This design was run with modified .lib files in place of the original ASAP7 PDK's. Gate delays, capacitances and power were changed (see the excerpt below), so these are not the results of the original ASAP7. The PDK's .lef, .gds and wire RC files are unchanged.

**src/rtl/core_pkg.sv**
```systemverilog
// Shared types for the core pipeline.
// Fetch FSM states, fault causes and instruction size.
package core_pkg;

    typedef enum logic [1:0] {
        BOOT = 2'd0,
        RUN  = 2'd1,
        HALT = 2'd2
    } fetch_state_e;

    typedef enum logic [1:0] {
        FAULT_NONE       = 2'd0,
        FAULT_MISALIGNED = 2'd1,
        FAULT_RANGE      = 2'd2
    } fetch_fault_e;

    localparam int unsigned INSTR_BYTES = 4;

endpackage

```
**src/rtl/fetch_unit.sv**
```systemverilog
// PC register and fetch stage of the single-cycle core.
// Zero-latency fetch, stall/redirect handling, sticky fault.
module fetch_unit
    import core_pkg::*;
#(
    parameter logic [31:0] RESET_VECTOR = 32'h0000_0000,
    parameter int unsigned IMEM_WORDS   = 1024
) (
    input  logic        clk,
    input  logic        reset_n,
    input  logic        stall_i,
    input  logic        redirect_i,
    input  logic [31:0] redirect_target_i,
    output logic        instr_mem_req_o,
    output logic [31:0] instr_mem_addr_o,
    input  logic [31:0] instr_mem_data_i,
    output logic [31:0] instr_o,
    output logic [31:0] pc_o,
    output logic [31:0] pc_plus4_o,
    output logic        instr_valid_o,
    output logic        fault_o,
    output logic [1:0]  fault_cause_o,
    output logic [31:0] fault_addr_o,
    output logic [31:0] fetch_count_o
);

    // 33-bit limit so a 4 GiB memory still compares correctly
    localparam logic [32:0] LIMIT = 33'(IMEM_WORDS) * 33'(INSTR_BYTES);

    fetch_state_e state_q;
    fetch_fault_e cause_q;
    logic [31:0]  pc_q;
    logic [31:0]  faddr_q;
    logic [31:0]  count_q;
    logic         fault_q;

    logic [31:0]  pc_inc;
    logic [31:0]  next_pc;
    logic         fetch;
    logic         load;
    logic         misal;
    logic         range;

    assign pc_inc  = pc_q + 32'(INSTR_BYTES);
    assign next_pc = redirect_i ? redirect_target_i : pc_inc;
    assign misal   = next_pc[1:0] != 2'b00;
    assign range   = {1'b0, next_pc} >= LIMIT;

    // Redirect overrides a stall; a plain stall holds the PC
    assign load  = redirect_i | ~stall_i;
    assign fetch = (state_q == RUN) & ~stall_i;

    assign instr_mem_req_o  = fetch;
    assign instr_mem_addr_o = pc_q;
    assign instr_valid_o    = fetch;
    assign instr_o          = fetch ? instr_mem_data_i : 32'h0;
    assign pc_o             = pc_q;
    assign pc_plus4_o       = pc_inc;
    assign fault_o          = fault_q;
    assign fault_cause_o    = cause_q;
    assign fault_addr_o     = faddr_q;
    assign fetch_count_o    = count_q;

    // FSM, PC register and fault latch
    always_ff @(posedge clk or negedge reset_n) begin
        if (!reset_n) begin
            state_q <= BOOT;
            pc_q    <= RESET_VECTOR;
            fault_q <= 1'b0;
            cause_q <= FAULT_NONE;
            faddr_q <= 32'h0;
        end else begin
            unique case (state_q)
                BOOT: state_q <= RUN;
                RUN: begin
                    if (load) begin
                        if (misal) begin
                            state_q <= HALT;
                            fault_q <= 1'b1;
                            cause_q <= FAULT_MISALIGNED;
                            faddr_q <= next_pc;
                        end else if (range) begin
                            state_q <= HALT;
                            fault_q <= 1'b1;
                            cause_q <= FAULT_RANGE;
                            faddr_q <= next_pc;
                        end else begin
                            pc_q <= next_pc;
                        end
                    end
                end
                HALT: state_q <= HALT;
                default: state_q <= BOOT;
            endcase
        end
    end

    // Saturating count of valid fetches
    always_ff @(posedge clk or negedge reset_n) begin
        if (!reset_n) begin
            count_q <= 32'h0;
        end else if (fetch && count_q != 32'hFFFF_FFFF) begin
            count_q <= count_q + 32'd1;
        end
    end

endmodule

```
**config.mk**
```make
export PLATFORM = asap7
export DESIGN_NAME = fetch_unit
export DESIGN_NICKNAME = d
export VERILOG_FILES = /design/src/rtl/core_pkg.sv /design/src/rtl/fetch_unit.sv
export SDC_FILE = /design/constraint.sdc
export NUM_CORES = 1
export LEC_CHECK = 0
export BUFFER_PORTS_ARGS = -buffer_cell BUFx4_ASAP7_75t_R
export CORE_AREA = 0.5 0.5 13.4 13.6
export CORNER = TC
export CTS_CLUSTER_SIZE = 10
export DETAILED_ROUTE_END_ITERATION = 10
export DIE_AREA = 0 0 13.9 14.1
export PLACE_DENSITY = 0.87
export SYNTH_ARGS = -nofsm -noshare
export SYNTH_HDL_FRONTEND = slang
export SYNTH_SLANG_ARGS = --single-unit
export TC_NLDM_LIB_FILES = /design/modified/asap7sc7p5t_AO_RVT_TT_nldm_211120.lib /design/modified/asap7sc7p5t_INVBUF_RVT_TT_nldm_220122.lib /design/modified/asap7sc7p5t_OA_RVT_TT_nldm_211120.lib /design/modified/asap7sc7p5t_SIMPLE_RVT_TT_nldm_211120.lib /design/modified/asap7sc7p5t_SEQ_RVT_TT_nldm_220123.lib
```
**constraint.sdc**
```tcl
# times in ps, capacitances in fF
create_clock -name clk -period 830 [get_ports clk]
set_input_delay 166 -clock clk [delete_from_list [all_inputs] [get_ports clk]]
set_output_delay 166 -clock clk [all_outputs]
set_load 5 [all_outputs]
```
**asap7_excerpts/config.mk**
```make
# Excerpt of asap7/config.mk
# A value set with ?= is a default, which the design's own settings replace.
export DONT_USE_CELLS          = *x1p*_ASAP7* *xp*_ASAP7*
export DONT_USE_CELLS          += SDF* ICG*
export IO_PLACER_H             ?= M4
export IO_PLACER_V             ?= M5
export MIN_ROUTING_LAYER       ?= M2
export MIN_CLK_ROUTING_LAYER   ?= M4
export MAX_ROUTING_LAYER       ?= M7
```
**asap7_excerpts/tech.lef**
```lef
# Excerpt of asap7/lef/asap7_tech_1x_201209.lef
LAYER M2
  TYPE ROUTING ;
  DIRECTION HORIZONTAL ;
  WIDTH 0.018 ;
  PITCH 0.045 0.036 ;
END M2
LAYER M3
  TYPE ROUTING ;
  DIRECTION VERTICAL ;
  PITCH 0.036 ;
  WIDTH 0.018 ;
END M3
LAYER M4
  TYPE ROUTING ;
  DIRECTION HORIZONTAL ;
  PITCH 0.048 ;
  WIDTH 0.024 ;
END M4
LAYER M5
  TYPE ROUTING ;
  DIRECTION VERTICAL ;
  PITCH 0.048 ;
  WIDTH 0.024 ;
END M5
LAYER M6
  TYPE ROUTING ;
  DIRECTION HORIZONTAL ;
  PITCH 0.064 ;
  WIDTH 0.032 ;
END M6
LAYER M7
  TYPE ROUTING ;
  DIRECTION VERTICAL ;
  PITCH 0.064 ;
  WIDTH 0.032 ;
  TYPE ROUTING ;
  DIRECTION VERTICAL ;
END M7
# Excerpt of asap7/lef/asap7sc7p5t_28_R_1x_220121a.lef
SITE asap7sc7p5t
  CLASS CORE ;
  SIZE 0.054 BY 0.270 ;
END asap7sc7p5t
```
**asap7_excerpts/setRC.tcl**
```tcl
# Excerpt of asap7/setRC.tcl
# kohm/um and fF/um, for estimates until the routed wires are extracted.
set_layer_rc -layer M2 -resistance 4.62311E-02 -capacitance 1.84542E-01
set_layer_rc -layer M3 -resistance 3.63251E-02 -capacitance 1.53955E-01
set_layer_rc -layer M4 -resistance 2.03083E-02 -capacitance 1.89434E-01
set_layer_rc -layer M5 -resistance 1.93005E-02 -capacitance 1.71593E-01
set_layer_rc -layer M6 -resistance 1.18619E-02 -capacitance 1.76146E-01
set_layer_rc -layer M7 -resistance 1.25311E-02 -capacitance 1.47030E-01
set_wire_rc -signal -resistance 3.23151E-02 -capacitance 1.73323E-01
set_wire_rc -clock -resistance 5.13971E-02 -capacitance 1.44549E-01
```
**asap7_excerpts/modified/cells.lib**
```liberty
/* Modified .lib (not the original ASAP7 values) */
/* Excerpt of the modified library that the flow read. It holds, for a selection of cell families,
   the type with the most instances after synthesis of run 1. Some cells of the worst setup path
   after layout of run 1 are included. Delay tables are given for some arcs of that path, cut to the
   rows and columns near its slews and loads. Where several tables fit an arc's edges, the slowest
   sets its delay; tables that set no delay on this path are left out. The other tables are samples,
   cut to their first index points. All files have the units and conditions of the first. Other
   cells, attributes and tables are omitted. */
/* /design/modified/asap7sc7p5t_AO_RVT_TT_nldm_211120.lib (modified) */
library (asap7sc7p5t_AO_RVT_TT_nldm_211120) {
  delay_model : table_lookup;
  capacitive_load_unit (1,ff);
  leakage_power_unit : "1pW";
  time_unit : "1ps";
  voltage_unit : "1V";
  nom_voltage : 0.7;
  lu_table_template (delay_template_7x7_x1) {
    variable_1 : input_net_transition;
    variable_2 : total_output_net_capacitance;
  }
  cell (AO21x1_ASAP7_75t_R) {
    area : 0.08748;
    leakage_power () {
      value : 247.519;
    }
    pin (Y) {
      direction : output;
      function : "(A1 * A2) + (B)";
    }
    pin (A1) {
      direction : input;
      capacitance : 0.633868;
    }
    pin (A2) {
      direction : input;
      capacitance : 0.649823;
    }
    pin (B) {
      direction : input;
      capacitance : 0.65064;
    }
  }
  cell (AOI22x1_ASAP7_75t_R) {
    area : 0.1458;
    pin (Y) {
      direction : output;
      function : "(!A1 * !B1) + (!A1 * !B2) + (!A2 * !B1) + (!A2 * !B2)";
      timing () {
        related_pin : "B2";
        timing_sense : negative_unate;
        timing_type : combinational;
        when : "(!A1 * A2 * B1)";
        cell_rise (delay_template_7x7_x1) {
          index_1 ("10, 20");
          index_2 ("1.44, 2.88");
          values ( \
            "16.6471, 22.4794", \
            "19.2559, 25.1243" \
          );
        }
      }
    }
    pin (A1) {
      direction : input;
      capacitance : 1.22123;
    }
    pin (A2) {
      direction : input;
      capacitance : 1.37424;
    }
    pin (B1) {
      direction : input;
      capacitance : 1.1143;
    }
    pin (B2) {
      direction : input;
      capacitance : 1.27834;
    }
  }
}
/* /design/modified/asap7sc7p5t_INVBUF_RVT_TT_nldm_220122.lib (modified) */
library (asap7sc7p5t_INVBUF_RVT_TT_nldm_211120) {
  lu_table_template (delay_template_7x7_x1) {
    variable_1 : input_net_transition;
    variable_2 : total_output_net_capacitance;
  }
  cell (BUFx2_ASAP7_75t_R) {
    area : 0.0729;
    leakage_power () {
      value : 136.426;
    }
    pin (Y) {
      direction : output;
      function : "A";
    }
    pin (A) {
      direction : input;
      capacitance : 0.598392;
    }
  }
  cell (BUFx4_ASAP7_75t_R) {
    area : 0.10206;
    pin (Y) {
      direction : output;
      function : "A";
      timing () {
        related_pin : "A";
        timing_sense : positive_unate;
        timing_type : combinational;
        cell_rise (delay_template_7x7_x1) {
          index_1 ("5, 10");
          index_2 ("11.52, 23.04, 46.08");
          values ( \
            "22.5119, 30.3965, 45.7035", \
            "23.651, 31.5431, 46.8617" \
          );
        }
      }
    }
    pin (A) {
      direction : input;
      capacitance : 0.603401;
    }
  }
  cell (INVx1_ASAP7_75t_R) {
    area : 0.04374;
    leakage_power () {
      value : 102.829;
    }
    pin (Y) {
      direction : output;
      function : "!A";
    }
    pin (A) {
      direction : input;
      capacitance : 0.539337;
    }
  }
  cell (INVx2_ASAP7_75t_R) {
    area : 0.05832;
    pin (Y) {
      direction : output;
      function : "!A";
      timing () {
        related_pin : "A";
        timing_sense : negative_unate;
        timing_type : combinational;
        cell_fall (delay_template_7x7_x1) {
          index_1 ("80, 160, 320");
          index_2 ("5.76, 11.52");
          values ( \
            "31.9877, 45.8346", \
            "42.5399, 61.5315", \
            "56.4344, 82.8545" \
          );
        }
      }
    }
    pin (A) {
      direction : input;
      capacitance : 1.03774;
    }
  }
}
/* /design/modified/asap7sc7p5t_OA_RVT_TT_nldm_211120.lib (modified) */
library (asap7sc7p5t_OA_RVT_TT_nldm_211120) {
  lu_table_template (delay_template_7x7_x1) {
    variable_1 : input_net_transition;
    variable_2 : total_output_net_capacitance;
  }
  cell (OA211x2_ASAP7_75t_R) {
    area : 0.11664;
    pin (Y) {
      direction : output;
      function : "(A1 * B * C) + (A2 * B * C)";
      timing () {
        related_pin : "C";
        timing_sense : positive_unate;
        timing_type : combinational;
        when : "(A1 * !A2 * B)";
        cell_rise (delay_template_7x7_x1) {
          index_1 ("20, 40");
          index_2 ("1.44, 2.88");
          values ( \
            "17.1903, 19.5527", \
            "19.0381, 21.4094" \
          );
        }
      }
    }
    pin (A1) {
      direction : input;
      capacitance : 0.434402;
    }
    pin (A2) {
      direction : input;
      capacitance : 0.460048;
    }
    pin (B) {
      direction : input;
      capacitance : 0.350493;
    }
    pin (C) {
      direction : input;
      capacitance : 0.359964;
    }
  }
  cell (OA21x2_ASAP7_75t_R) {
    area : 0.10206;
    leakage_power () {
      value : 177.822;
    }
    pin (Y) {
      direction : output;
      function : "(A1 * B) + (A2 * B)";
    }
    pin (A1) {
      direction : input;
      capacitance : 0.493669;
    }
    pin (A2) {
      direction : input;
      capacitance : 0.520553;
    }
    pin (B) {
      direction : input;
      capacitance : 0.509662;
    }
  }
}
/* /design/modified/asap7sc7p5t_SIMPLE_RVT_TT_nldm_211120.lib (modified) */
library (asap7sc7p5t_SIMPLE_RVT_TT_nldm_211120) {
  lu_table_template (delay_template_7x7_x1) {
    variable_1 : input_net_transition;
    variable_2 : total_output_net_capacitance;
  }
  power_lut_template (power_template_7x7_x1) {
    variable_1 : input_transition_time;
    variable_2 : total_output_net_capacitance;
  }
  cell (AND2x2_ASAP7_75t_R) {
    area : 0.08748;
    leakage_power () {
      value : 218.688;
    }
    pin (Y) {
      direction : output;
      function : "(A * B)";
      internal_power () {
        related_pin : "B";
        rise_power (power_template_7x7_x1) {
          index_1 ("5, 10, 20");
          index_2 ("1.44, 2.88");
          values ( \
            "0.190856, 0.199496", \
            "0.187169, 0.195715", \
            "0.180529, 0.185489" \
          );
        }
      }
    }
    pin (A) {
      direction : input;
      capacitance : 0.517159;
    }
    pin (B) {
      direction : input;
      capacitance : 0.563165;
    }
  }
  cell (AND4x1_ASAP7_75t_R) {
    area : 0.10206;
    pin (Y) {
      direction : output;
      function : "(A * B * C * D)";
      timing () {
        related_pin : "D";
        timing_sense : positive_unate;
        timing_type : combinational;
        cell_rise (delay_template_7x7_x1) {
          index_1 ("10, 20");
          index_2 ("11.52, 23.04, 46.08");
          values ( \
            "47.769, 76.0033, 132.317", \
            "48.7349, 76.9699, 133.284" \
          );
        }
      }
    }
    pin (A) {
      direction : input;
      capacitance : 0.636243;
    }
    pin (B) {
      direction : input;
      capacitance : 0.591197;
    }
    pin (C) {
      direction : input;
      capacitance : 0.587755;
    }
    pin (D) {
      direction : input;
      capacitance : 0.607524;
    }
  }
  cell (NAND2x1_ASAP7_75t_R) {
    area : 0.08748;
    leakage_power () {
      value : 104.921;
    }
    pin (Y) {
      direction : output;
      function : "(!A) + (!B)";
      timing () {
        related_pin : "A";
        timing_sense : negative_unate;
        timing_type : combinational;
        cell_rise (delay_template_7x7_x1) {
          index_1 ("5, 10");
          index_2 ("0.72, 1.44");
          values ( \
            "6.84889, 8.80526", \
            "7.98105, 10.0016" \
          );
        }
      }
    }
    pin (A) {
      direction : input;
      capacitance : 0.990183;
    }
    pin (B) {
      direction : input;
      capacitance : 0.990331;
    }
  }
  cell (NOR2x1_ASAP7_75t_R) {
    area : 0.08748;
    leakage_power () {
      value : 126.377;
    }
    pin (Y) {
      direction : output;
      function : "(!A * !B)";
      timing () {
        related_pin : "A";
        timing_sense : negative_unate;
        timing_type : combinational;
        cell_rise (delay_template_7x7_x1) {
          index_1 ("5, 10, 20");
          index_2 ("0.72, 1.44");
          values ( \
            "6.64724, 8.65669", \
            "7.72415, 9.74946", \
            "9.43397, 11.6876" \
          );
        }
      }
    }
    pin (A) {
      direction : input;
      capacitance : 0.991346;
    }
    pin (B) {
      direction : input;
      capacitance : 1.00701;
    }
  }
  cell (OR2x2_ASAP7_75t_R) {
    area : 0.08748;
    leakage_power () {
      value : 168.208;
    }
    pin (Y) {
      direction : output;
      function : "(A) + (B)";
      timing () {
        related_pin : "A";
        timing_sense : positive_unate;
        timing_type : combinational;
        cell_rise (delay_template_7x7_x1) {
          index_1 ("5, 10");
          index_2 ("1.44, 2.88, 5.76");
          values ( \
            "13.4569, 15.9106, 20.3001", \
            "14.74, 17.2053, 21.5968" \
          );
        }
      }
    }
    pin (A) {
      direction : input;
      capacitance : 0.50165;
    }
    pin (B) {
      direction : input;
      capacitance : 0.515556;
    }
  }
  cell (TIEHIx1_ASAP7_75t_R) {
    area : 0.04374;
    leakage_power () {
      value : 1.85012;
    }
    pin (H) {
      direction : output;
      function : "1";
    }
  }
  cell (XNOR2x2_ASAP7_75t_R) {
    area : 0.16038;
    leakage_power () {
      value : 352.44;
    }
    pin (Y) {
      direction : output;
      function : "(A * B) + (!A * !B)";
      timing () {
        related_pin : "A";
        timing_sense : positive_unate;
        timing_type : combinational;
        when : "B";
        cell_rise (delay_template_7x7_x1) {
          index_1 ("5, 10");
          index_2 ("1.44, 2.88, 5.76");
          values ( \
            "16.9815, 19.8474, 24.769", \
            "17.8769, 20.7424, 25.665" \
          );
        }
      }
      internal_power () {
        related_pin : "B";
        when : "!A";
        rise_power (power_template_7x7_x1) {
          index_1 ("5, 10");
          index_2 ("1.44, 2.88");
          values ( \
            "0.72964, 0.741318", \
            "0.723741, 0.734935" \
          );
        }
      }
    }
    pin (A) {
      direction : input;
      capacitance : 0.962928;
    }
    pin (B) {
      direction : input;
      capacitance : 0.930945;
    }
  }
}
/* /design/modified/asap7sc7p5t_SEQ_RVT_TT_nldm_220123.lib (modified) */
library (asap7sc7p5t_SEQ_RVT_TT_nldm_220123) {
  lu_table_template (delay_template_7x7) {
    variable_1 : input_net_transition;
    variable_2 : total_output_net_capacitance;
  }
  power_lut_template (passive_power_template_7x1) {
    variable_1 : input_transition_time;
  }
  cell (DFFASRHQNx1_ASAP7_75t_R) {
    area : 0.37908;
    leakage_power () {
      value : 401.091;
    }
    pin (QN) {
      direction : output;
      function : "IQN";
      timing () {
        related_pin : "CLK";
        timing_sense : non_unate;
        timing_type : rising_edge;
        cell_rise (delay_template_7x7) {
          index_1 ("5, 10");
          index_2 ("0.72, 1.44");
          values ( \
            "35.3873, 38.9661", \
            "36.5774, 40.155" \
          );
        }
      }
    }
    pin (CLK) {
      direction : input;
      capacitance : 0.546221;
      internal_power () {
        when : "(!D * !RESETN * !SETN * !QN)";
        rise_power (passive_power_template_7x1) {
          index_1 ("5, 10, 20");
          values ( \
            "0.277695, 0.274672, 0.269597" \
          );
        }
      }
    }
    pin (D) {
      direction : input;
      capacitance : 0.662781;
    }
    pin (RESETN) {
      direction : input;
      capacitance : 0.872952;
    }
    pin (SETN) {
      direction : input;
      capacitance : 1.27375;
    }
    ff (IQN,IQNN) {
      clear : "!SETN";
      clocked_on : "CLK";
      next_state : "!D";
      preset : "!RESETN";
    }
  }
}
```
# results with the modified .lib
# [The excerpt's cells in the synthesized netlist of run 1]
[synth_cells_by_type] cell_type="INVx1" count=118 total_area_um2=5.161
[synth_cells_by_type] cell_type="DFFASRHQNx1" count=101 total_area_um2=38.287
[synth_cells_by_type] cell_type="AND2x2" count=65 total_area_um2=5.686
[synth_cells_by_type] cell_type="BUFx2" count=52 total_area_um2=3.791
[synth_cells_by_type] cell_type="OR2x2" count=42 total_area_um2=3.674
[synth_cells_by_type] cell_type="OA21x2" count=39 total_area_um2=3.980
[synth_cells_by_type] cell_type="NOR2x1" count=39 total_area_um2=3.412
[synth_cells_by_type] cell_type="XNOR2x2" count=35 total_area_um2=5.613
[synth_cells_by_type] cell_type="AO21x1" count=33 total_area_um2=2.887
[synth_cells_by_type] cell_type="NAND2x1" count=18 total_area_um2=1.575
[synth_cells_by_type] cell_type="OA211x2" count=9 total_area_um2=1.050
[synth_cells_by_type] cell_type="AOI22x1" count=2 total_area_um2=0.292
[synth_cells_by_type] cell_type="AND4x1" count=2 total_area_um2=0.204
[synth_cells_by_type] cell_type="INVx2" count=1 total_area_um2=0.058
[synth_cells_by_type] cell_type="TIEHIx1" count=1 total_area_um2=0.044
[synth_cells_by_type] cell_type="other types (19)" count=122 total_area_um2=14.361
[synth_cells_by_type] cell_type="total" count=679 total_area_um2=90.075

# [Slew, load and delay along the final worst setup path of run 1]
# Loads are pin plus wire capacitance. Wire resistance can move a delay away from a plain table lookup.
[layout_launch] kind="input-to-reg" port_arrival_ps=166.0
[layout_arcs] cell_type="BUFx4" arc="A to Y" edges="rise to rise" input_wire_delay_ps=0.0 input_slew_ps=0.1 load_cap_fF=45.25 cell_delay_ps=39.2 out_arrival_ps=205.2
[layout_arcs] cell_type="INVx1" arc="A to Y" edges="rise to fall" input_wire_delay_ps=5.3 input_slew_ps=78.7 load_cap_fF=23.31 cell_delay_ps=95.6 out_arrival_ps=306.1
[layout_arcs] cell_type="OA31x2" arc="B1 to Y" edges="fall to fall" input_wire_delay_ps=14.8 input_slew_ps=182.3 load_cap_fF=1.33 cell_delay_ps=40.8 out_arrival_ps=361.7
[layout_arcs] cell_type="AOI22x1" arc="B2 to Y" edges="fall to rise" input_wire_delay_ps=0.1 input_slew_ps=11.0 load_cap_fF=1.82 cell_delay_ps=18.4 out_arrival_ps=380.2
[layout_arcs] cell_type="OA211x2" arc="C to Y" edges="rise to rise" input_wire_delay_ps=0.1 input_slew_ps=38.8 load_cap_fF=0.75 cell_delay_ps=17.8 out_arrival_ps=398.1
[layout_arcs] cell_type="AND4x1" arc="C to Y" edges="rise to rise" input_wire_delay_ps=0.1 input_slew_ps=7.3 load_cap_fF=2.01 cell_delay_ps=22.6 out_arrival_ps=420.7
[layout_arcs] cell_type="AND4x1" arc="D to Y" edges="rise to rise" input_wire_delay_ps=0.2 input_slew_ps=16.2 load_cap_fF=35.49 cell_delay_ps=92.0 out_arrival_ps=512.9
[layout_arcs] cell_type="INVx2" arc="A to Y" edges="rise to fall" input_wire_delay_ps=15.0 input_slew_ps=221.3 load_cap_fF=7.35 cell_delay_ps=53.6 out_arrival_ps=581.5
[layout_arcs] cell_type="AOI21x1" arc="A2 to Y" edges="fall to rise" input_wire_delay_ps=0.3 input_slew_ps=68.7 load_cap_fF=0.92 cell_delay_ps=22.9 out_arrival_ps=604.7
[layout_capture] arrival_ps=604.8 t_required_ps=858.2 path_slack_ps=253.4

# results with the modified .lib
==> flow_metrics.tcl, run 1 <==
set metrics [dict create \
    grt_use_m2_pct 28.4 \
    swShare_pct 35.9 \
    synth_xor_area_share_pct 6.60 \
    use_m3_pct 24.4 \
    ys_types 34 \
    chipHeight_um 14.1 \
    grt_max_degree 102 \
    drt_iter0_drc 175 \
    cts_sinks 101 \
    crit_path_top_delay_cell "INVx1" \
    seq_power_share_pct 31.7 \
    path_buf_inv 3 \
    post_drt_wl_per_cell_um 1.81 \
    io_buffers 264 \
    drc 0 \
    fp.dieW_um 13.9 \
    grt.total_usage_pct 12.5 \
    post-cts-setup-buffer-count 0 \
    tritoncts "done" \
    grt-ovfl-total 0 \
    yosys.area_share.adder_pct 0 \
    finalInstanceArea_um2 122 \
    vias_per_cell 6.47 \
    synthSimpleGateAreaFrac_pct 24.1 \
    busiest_layer "M2" \
    p_per_area_nw_per_um2 4810 \
    ctsHoldBuffers 0 \
    hpwl_mm 1.58 \
    cpMostUsedCell "AND4x1" \
    drt-total-wl_mm 1.98 \
    syn_avg_cell_area_um2 0.133 \
    crit_family "buffers and inverters" \
    clk_latency_ps 45 \
    cp-start-kind "primary input" \
    ys_warn_count 1 \
    synth_comb_area_leader "simple AND/OR/NAND/NOR gates" \
    cts_resized 0 \
    diodes 0 \
    h-tree-depth 3 \
    fmax_mhz 1730 \
    dieArea_um2 196 \
    place_area_um2 119 \
    synth_top_cell_by_area "DFFASRHQNx1" \
    crit_path_max_fanout 53 \
    syn_to_final_growth_pct 34.9 \
    core_um2 167 \
    period_share_pct 69.5 \
    tightest_slew_ps 259 \
    cap_violations 0 \
    rsz0062_at_grt "false" \
    initial_utilization_pct 54.1 \
    grt_pass1_wl_mm 3.15 \
    synth_cells 679 \
    yosysSeqAreaShare_pct 42.5 \
    comb_power_share_pct 50.3 \
    power.switching_mw 0.210 \
    gp_congestion 0.588 \
    rows 48 \
    power_leakage_nw 155 \
    drt_first_pass_iters 4 \
    post-route-min-period_ps 577 \
    r2r_slack_ps 342 \
    status "finished clean" \
    cts_buffers 9 \
    relSlewSlack_pct 19.0 \
    final-setup-viol-count 0 \
    grt_use_m4_pct 4.70 \
    fin_nets 1061 \
    cts-root-buf "BUFx4" \
    final-hold-violation-count 0 \
    crit_type "in -> reg" \
    path_clk_slew_ps 22 \
    fin_skew_ps 4.79 \
    ios 265 \
    p_int_mw 0.374 \
    synth_compound_area_share_pct 15.6 \
    min_path_type "reg -> reg" \
    synth_top_area_share_pct 42.5 \
    drive_gt1_share_pct 48.7 \
    tns_ps 0 \
    synthesis.area_um2 90.1 \
    synth_seq_cells 101 \
    detail-route-antenna-nets 0 \
    end_kind "flip-flop" \
    vias 7080 \
    grt_pass1_vias 6562 \
    synth_area_leaders "DFFASRHQNx1 (43%), AND2x2 (6.3%), XNOR2x2 (6.2%)" \
    ir_drop_v 0.00171 \
    cp.required_ps 858 \
    fill_cells 876 \
    clockPowerShare_pct 17.9 \
    path_cells "BUFx4 > INVx1 > OA31x2 > AOI22x1 > OA211x2 > AND4x1 > AND4x1 > INVx2 > AOI21x1" \
    clockBufferDepth 2 \
    critPathArrivalTime_ps 605 \
    slowest_delay_ps 96 \
    maxSlewViolCount 0 \
]
cell usage after synthesis (all sizes together):
cell type and instances:
AND2 69, AND3 3, AND4 2, AND5 1, AO21 33, AO221 1, AO31 3, AOI21 14
AOI22 2, BUF 62, DFFASRHQN 101, INV 119, NAND2 18, NAND3 1, NOR2 39, NOR3 7
OA21 39, OA211 9, OA22 3, OA222 1, OA31 3, OAI21 18, OR2 42, OR3 32
OR4 9, OR5 10, TIEHI 1, XNOR2 36, XOR2 1
metal layers:
metal | vias up | routed length, um | share of wire [%]
M7 | - | 0 | 0
M6 | 0 | 0 | 0
M5 | 0 | 78 | 3.9
M4 | 112 | 297 | 15
M3 | 646 | 942 | 48
M2 | 3689 | 659 | 33
M1 | 2633 | - | -
state kept, by name, summed over array words and instances (netlist names):
| register | count |
|---|---|
| fault_addr_o | 32 |
| fault_cause_o | 2 |
| fault_o | 1 |
| fetch_count_o | 32 |
| instr_mem_addr_o | 32 |
| state_q | 2 |
logic make-up (layout without fill, tap and decap cells):
family,Yosys count,after routing
AO/OA/AOI/OAI,126,126
XOR/XNOR,37,37
buffers and inverters,181,400
flip-flops,101,101
other,1,101
AND/OR/NAND/NOR,233,233
final timing paths:
kind | end | depth (start not counted) | startpoint
setup reg to reg | instr_mem_addr_o[7] | 9 | instr_mem_addr_o[5]
max in group asynchronous | fault_addr_o[23] | 1 | reset_n
hold reg to reg | fault_o | 1 | fault_o
setup / recovery | instr_mem_addr_o[7] | 9 | redirect_i
hold / removal | fault_o | 1 | fault_o
min in group asynchronous | instr_mem_addr_o[8] | 1 | reset_n
stage by stage:
| stage | total power, mW | util (%) | setup WS, ps | hold slack, ps | std cells |
|---|---|---|---|---|---|
| 6_report | 0.584 | 73.0 | 253 | 37.4 | 1094 |
| 3_3_place_gp | 0.482 | 71.7 | 217 | 37.8 | 1078 |
| 5_1_grt | 0.600 | 73.0 | 240 | 38.1 | 1094 |
| 2_1_floorplan | 0.386 | - | 392 | 35.7 | 779 |
| 4_1_cts | 0.586 | 73.0 | 261 | 37.5 | 1094 |
| 3_5_place_dp | 0.484 | 71.7 | 216 | 37.1 | 1078 |
final cells by class:
class | count | area (um2) | area share, %
flip-flops and latches | 101 | 38.3 | 31.5
multi-input cells | 396 | 41.7 | 34.3
repair buffers | 265 | 27.0 | 22.2
well taps | 96 | 2.80 | 2.30
inverters | 119 | 5.22 | 4.30
clock buffers | 11 | 1.47 | 1.21
clock inverters | 5 | 0.612 | 0.504
tie cells | 101 | 4.42 | 3.64
cell usage in the layout, fill, tap and decap left out, types with 2 or more instances in the layout:
| cell | count |
|---|---|
| INVx4 | 2 |
| OR5x1 | 10 |
| NOR2x1 | 39 |
| DFFASRHQNx1 | 101 |
| AND2x4 | 4 |
| AO31x2 | 3 |
| OA211x2 | 9 |
| XNOR2x2 | 35 |
| OA21x2 | 39 |
| AOI22x1 | 2 |
| NAND2x1 | 18 |
| NOR3x1 | 7 |
| OA22x2 | 3 |
| BUFx4 | 273 |
| OAI21x1 | 18 |
| AND3x1 | 3 |
| OR3x1 | 32 |
| OR2x2 | 42 |
| AND2x2 | 65 |
| TIEHIx1 | 101 |
| AOI21x1 | 14 |
| AO21x1 | 33 |
| OR4x1 | 9 |
| AND4x1 | 2 |
| INVx1 | 119 |
| OA31x2 | 3 |
power by group through the flow:
stage	combinational (mW)	sequential, mW	clock [mW]
6_report	0.294	0.185	0.105
3_5_place_dp	0.295	0.189	0
3_3_place_gp	0.293	0.188	0
2_1_floorplan	0.199	0.187	0
5_1_grt	0.304	0.187	0.110
4_1_cts	0.295	0.185	0.106
(Power assumes the default switching activity.)
==> run 2: changes to the inputs <==
--- a/config.mk
+++ b/config.mk
@@ -5,13 +5,14 @@
 export SDC_FILE = /design/constraint.sdc
 export NUM_CORES = 1
 export LEC_CHECK = 0
+export ABC_AREA = 1
 export BUFFER_PORTS_ARGS = -buffer_cell BUFx4_ASAP7_75t_R
-export CORE_AREA = 0.5 0.5 13.4 13.6
+export CORE_AREA = 0.5 0.5 14.9 15.1
 export CORNER = TC
 export CTS_CLUSTER_SIZE = 10
 export DETAILED_ROUTE_END_ITERATION = 10
-export DIE_AREA = 0 0 13.9 14.1
-export PLACE_DENSITY = 0.87
+export DIE_AREA = 0 0 15.4 15.6
+export PLACE_DENSITY = 0.83
 export SYNTH_ARGS = -nofsm -noshare
 export SYNTH_HDL_FRONTEND = slang
 export SYNTH_SLANG_ARGS = --single-unit
==> constraint.sdc (replaced) <==
# times in ps, capacitances in fF
create_clock -name clk -period 580 [get_ports clk]
set_input_delay 116 -clock clk [delete_from_list [all_inputs] [get_ports clk]]
set_output_delay 116 -clock clk [all_outputs]
set_load 5 [all_outputs]
# results with the modified .lib
==> run 2 against run 1 <==
Effect of this change: clock power rose by 22%; count of clock-buffer cells in the layout fell by 2; first-iteration DRC count rose by 42%; hold slack got worse by 0.31 ps; non-clock buffer count rose by 3; cell count rose by 21%; sequential power rose by 35%; sequential share of layout area fell by 4.4 points; register-to-register slack got worse by 110 ps; design area rose by 16%.
==> flow_metrics.tcl, run 2 <==
set metrics [dict create \
    dieArea_um2 240 \
    end_kind "flip-flop" \
    fp.dieW_um 15.4 \
    drc 0 \
    critPathArrivalTime_ps 416 \
    grt-ovfl-total 0 \
    maxSlewViolCount 0 \
    ys.flop_type "DFFASRHQNx1" \
    clockBufferDepth 2 \
    final_common_cell "BUFx4" \
    path_cells "BUFx4 > INVx2 > BUFx3 > OR2x2 > NAND2x1 > NAND2x1 > NOR2x1 > NAND2x1 > OAI21x1 > OAI21x1 > OAI21x1" \
    status "finished clean" \
    post-cts-setup-buffer-count 0 \
    synth_top_area_share_pct 34.9 \
    synth_area_leaders "DFFASRHQNx1 (35%), OAI21x1 (18%), NAND2x1 (10%)" \
    chipHeight_um 15.6 \
    vias_per_cell 6.50 \
    drt_iter0_drc 249 \
    synth_cells 898 \
    ys_types 32 \
    finalInstanceArea_um2 141 \
    power_leakage_nw 153 \
    grt.total_usage_pct 12.6 \
    drt_first_pass_iters 3 \
    place_area_um2 139 \
    cts-root-buf "BUFx4" \
    fmax_mhz 2600 \
    grt_max_degree 102 \
    cts_sinks 101 \
    post_drt_wl_per_cell_um 1.88 \
    crit_type "in -> reg" \
    hpwl_mm 2.01 \
    drt-total-wl_mm 2.49 \
    vias 8577 \
    cts_buffers 9 \
    slowest_delay_ps 77 \
    h-tree-depth 3 \
    path_clk_slew_ps 21 \
    ir_drop_v 0.00216 \
    rsz0062_at_grt "false" \
    period_share_pct 66.4 \
    syn_to_final_growth_pct 28.5 \
    final-hold-violation-count 0 \
    cap_violations 0 \
    relSlewSlack_pct 13.8 \
    cp-start-kind "primary input" \
    rows 53 \
    cp.required_ps 611 \
    detail-route-antenna-nets 0 \
    drive_gt1_share_pct 32.6 \
    ios 265 \
    p_per_area_nw_per_um2 6050 \
    clk_latency_ps 46 \
    initial_utilization_pct 53.6 \
    cts_resized 0 \
    yosysMostFrequentCell "OAI21x1" \
    final-setup-viol-count 0 \
    post-route-min-period_ps 385 \
    fin_skew_ps 5.03 \
    yosysSeqAreaShare_pct 34.9 \
    grt_pass1_vias 7930 \
    synthesis.area_um2 110 \
    crit_path_max_fanout 49 \
    core_um2 205 \
    synthArstFlopShare_pct 100 \
    mostFrequentLayoutCells "BUFx4 (273), OAI21x1 (165), INVx1 (153)" \
    fin_nets 1276 \
    synthTopCellsByCount "OAI21x1 (165), INVx1 (153), NAND2x1 (126), DFFASRHQNx1 (101), NOR2x1 (77)" \
    ys_warn_count 1 \
    wl_m2_um 907 \
    synth_seq_cells 101 \
    crit_path_top_delay_cell "OAI21x1" \
    tns_ps 0 \
    gp_congestion 0.578 \
    syn_avg_cell_area_um2 0.122 \
    diodes 0 \
    ctsHoldBuffers 0 \
    wl_m3_mm 1.21 \
    tritoncts "done" \
    tightest_slew_ps 276 \
    min_path_type "reg -> reg" \
    grt_pass1_wl_mm 3.94 \
    io_buffers 264 \
    synth_top_cell_by_area "DFFASRHQNx1" \
    dr_wl_m4_um 263 \
]
[run 2: changes by cell type after synthesis, moves of 26 or more]
cell     change
NAND2x1    +108
OR2x2       -37
OAI21x1    +147
AND3x1      +46
NOR2x1      +38
INVx1       +35
AO21x1      -30
XNOR2x2     -35
OR3x1       -26
[run 2: worst paths after layout]
kind	depth (start not counted)	start	slack (ps)	endpoint
min	1	fault_o	37	fault_o
max reg2reg	9	fetch_count_o[0]	234	fetch_count_o[0]
max in group asynchronous	1	reset_n	406	fault_addr_o[27]
max	11	redirect_i	195	fault_addr_o[7]
min reg2reg	1	fault_o	37	fault_o
min in group asynchronous	1	reset_n	85	fetch_count_o[4]
[run 2: worst max-delay path, delay by kind of cell]
| family | cells | cell delay, ps |
|---|---|---|
| AOI/OAI and AO/OA | 3 | 100 |
| buffers and inverters | 3 | 97 |
| and+or+nand+nor | 5 | 64 |
[run 2: area by class of cell]
cell class,count,area (um2)
flip-flops and latches,101,38.3
clock inverters,7,1.02
fillers,1160,63.7
repair buffers,268,27.3
inverters,159,7.07
clock buffers,9,0.919
tie cells,101,4.42
well taps,106,3.09
multi-input cells,568,59.0
[run 2: power by group]
group / internal [mW] / total (mW) / switching [mW]
Clock: 0.0474 / 0.128 / 0.0810
Sequential: 0.229 / 0.249 / 0.0198
Combinational: 0.198 / 0.476 / 0.277
[run 2: cell families (layout without fill, tap and decap cells)]
| kind of cell | Yosys count | in the layout | synth area share, % |
|---|---|---|---|
| AND/OR/NAND/NOR | 348 | 348 | 29.9 |
| other | 1 | 101 | 0.0399 |
| XOR/XNOR | 17 | 17 | 2.50 |
| buffers and inverters | 228 | 443 | 11.3 |
| flip-flops | 101 | 101 | 34.9 |
| AO/OA/AOI/OAI | 203 | 203 | 21.4 |
[run 2: metal layers]
| metal | vias to the layer above | track usage (%) | share of wire (%) |
|---|---|---|---|
| M7 | - | 0 | 0 |
| M3 | 600 | 25.1 | 49 |
| M4 | 127 | 3.55 | 11 |
| M6 | 0 | 0 | 0 |
| M5 | 0 | 3.84 | 4.2 |
| M2 | 4569 | 29.3 | 36 |
| M1 | 3281 | - | - |
[run 2: per-stage QoR]
step	hold slack (ps)	setup slack [ps]	instances	utilization, %	power (mW)
6_report	37.1	195	1319	68.9	0.853
5_1_grt	38.5	186	1319	68.9	0.880
4_1_cts	36.8	206	1319	68.9	0.856
3_5_place_dp	37.0	160	1303	68.0	0.731
3_3_place_gp	37.0	164	1303	68.0	0.727
2_1_floorplan	35.7	274	998	-	0.587
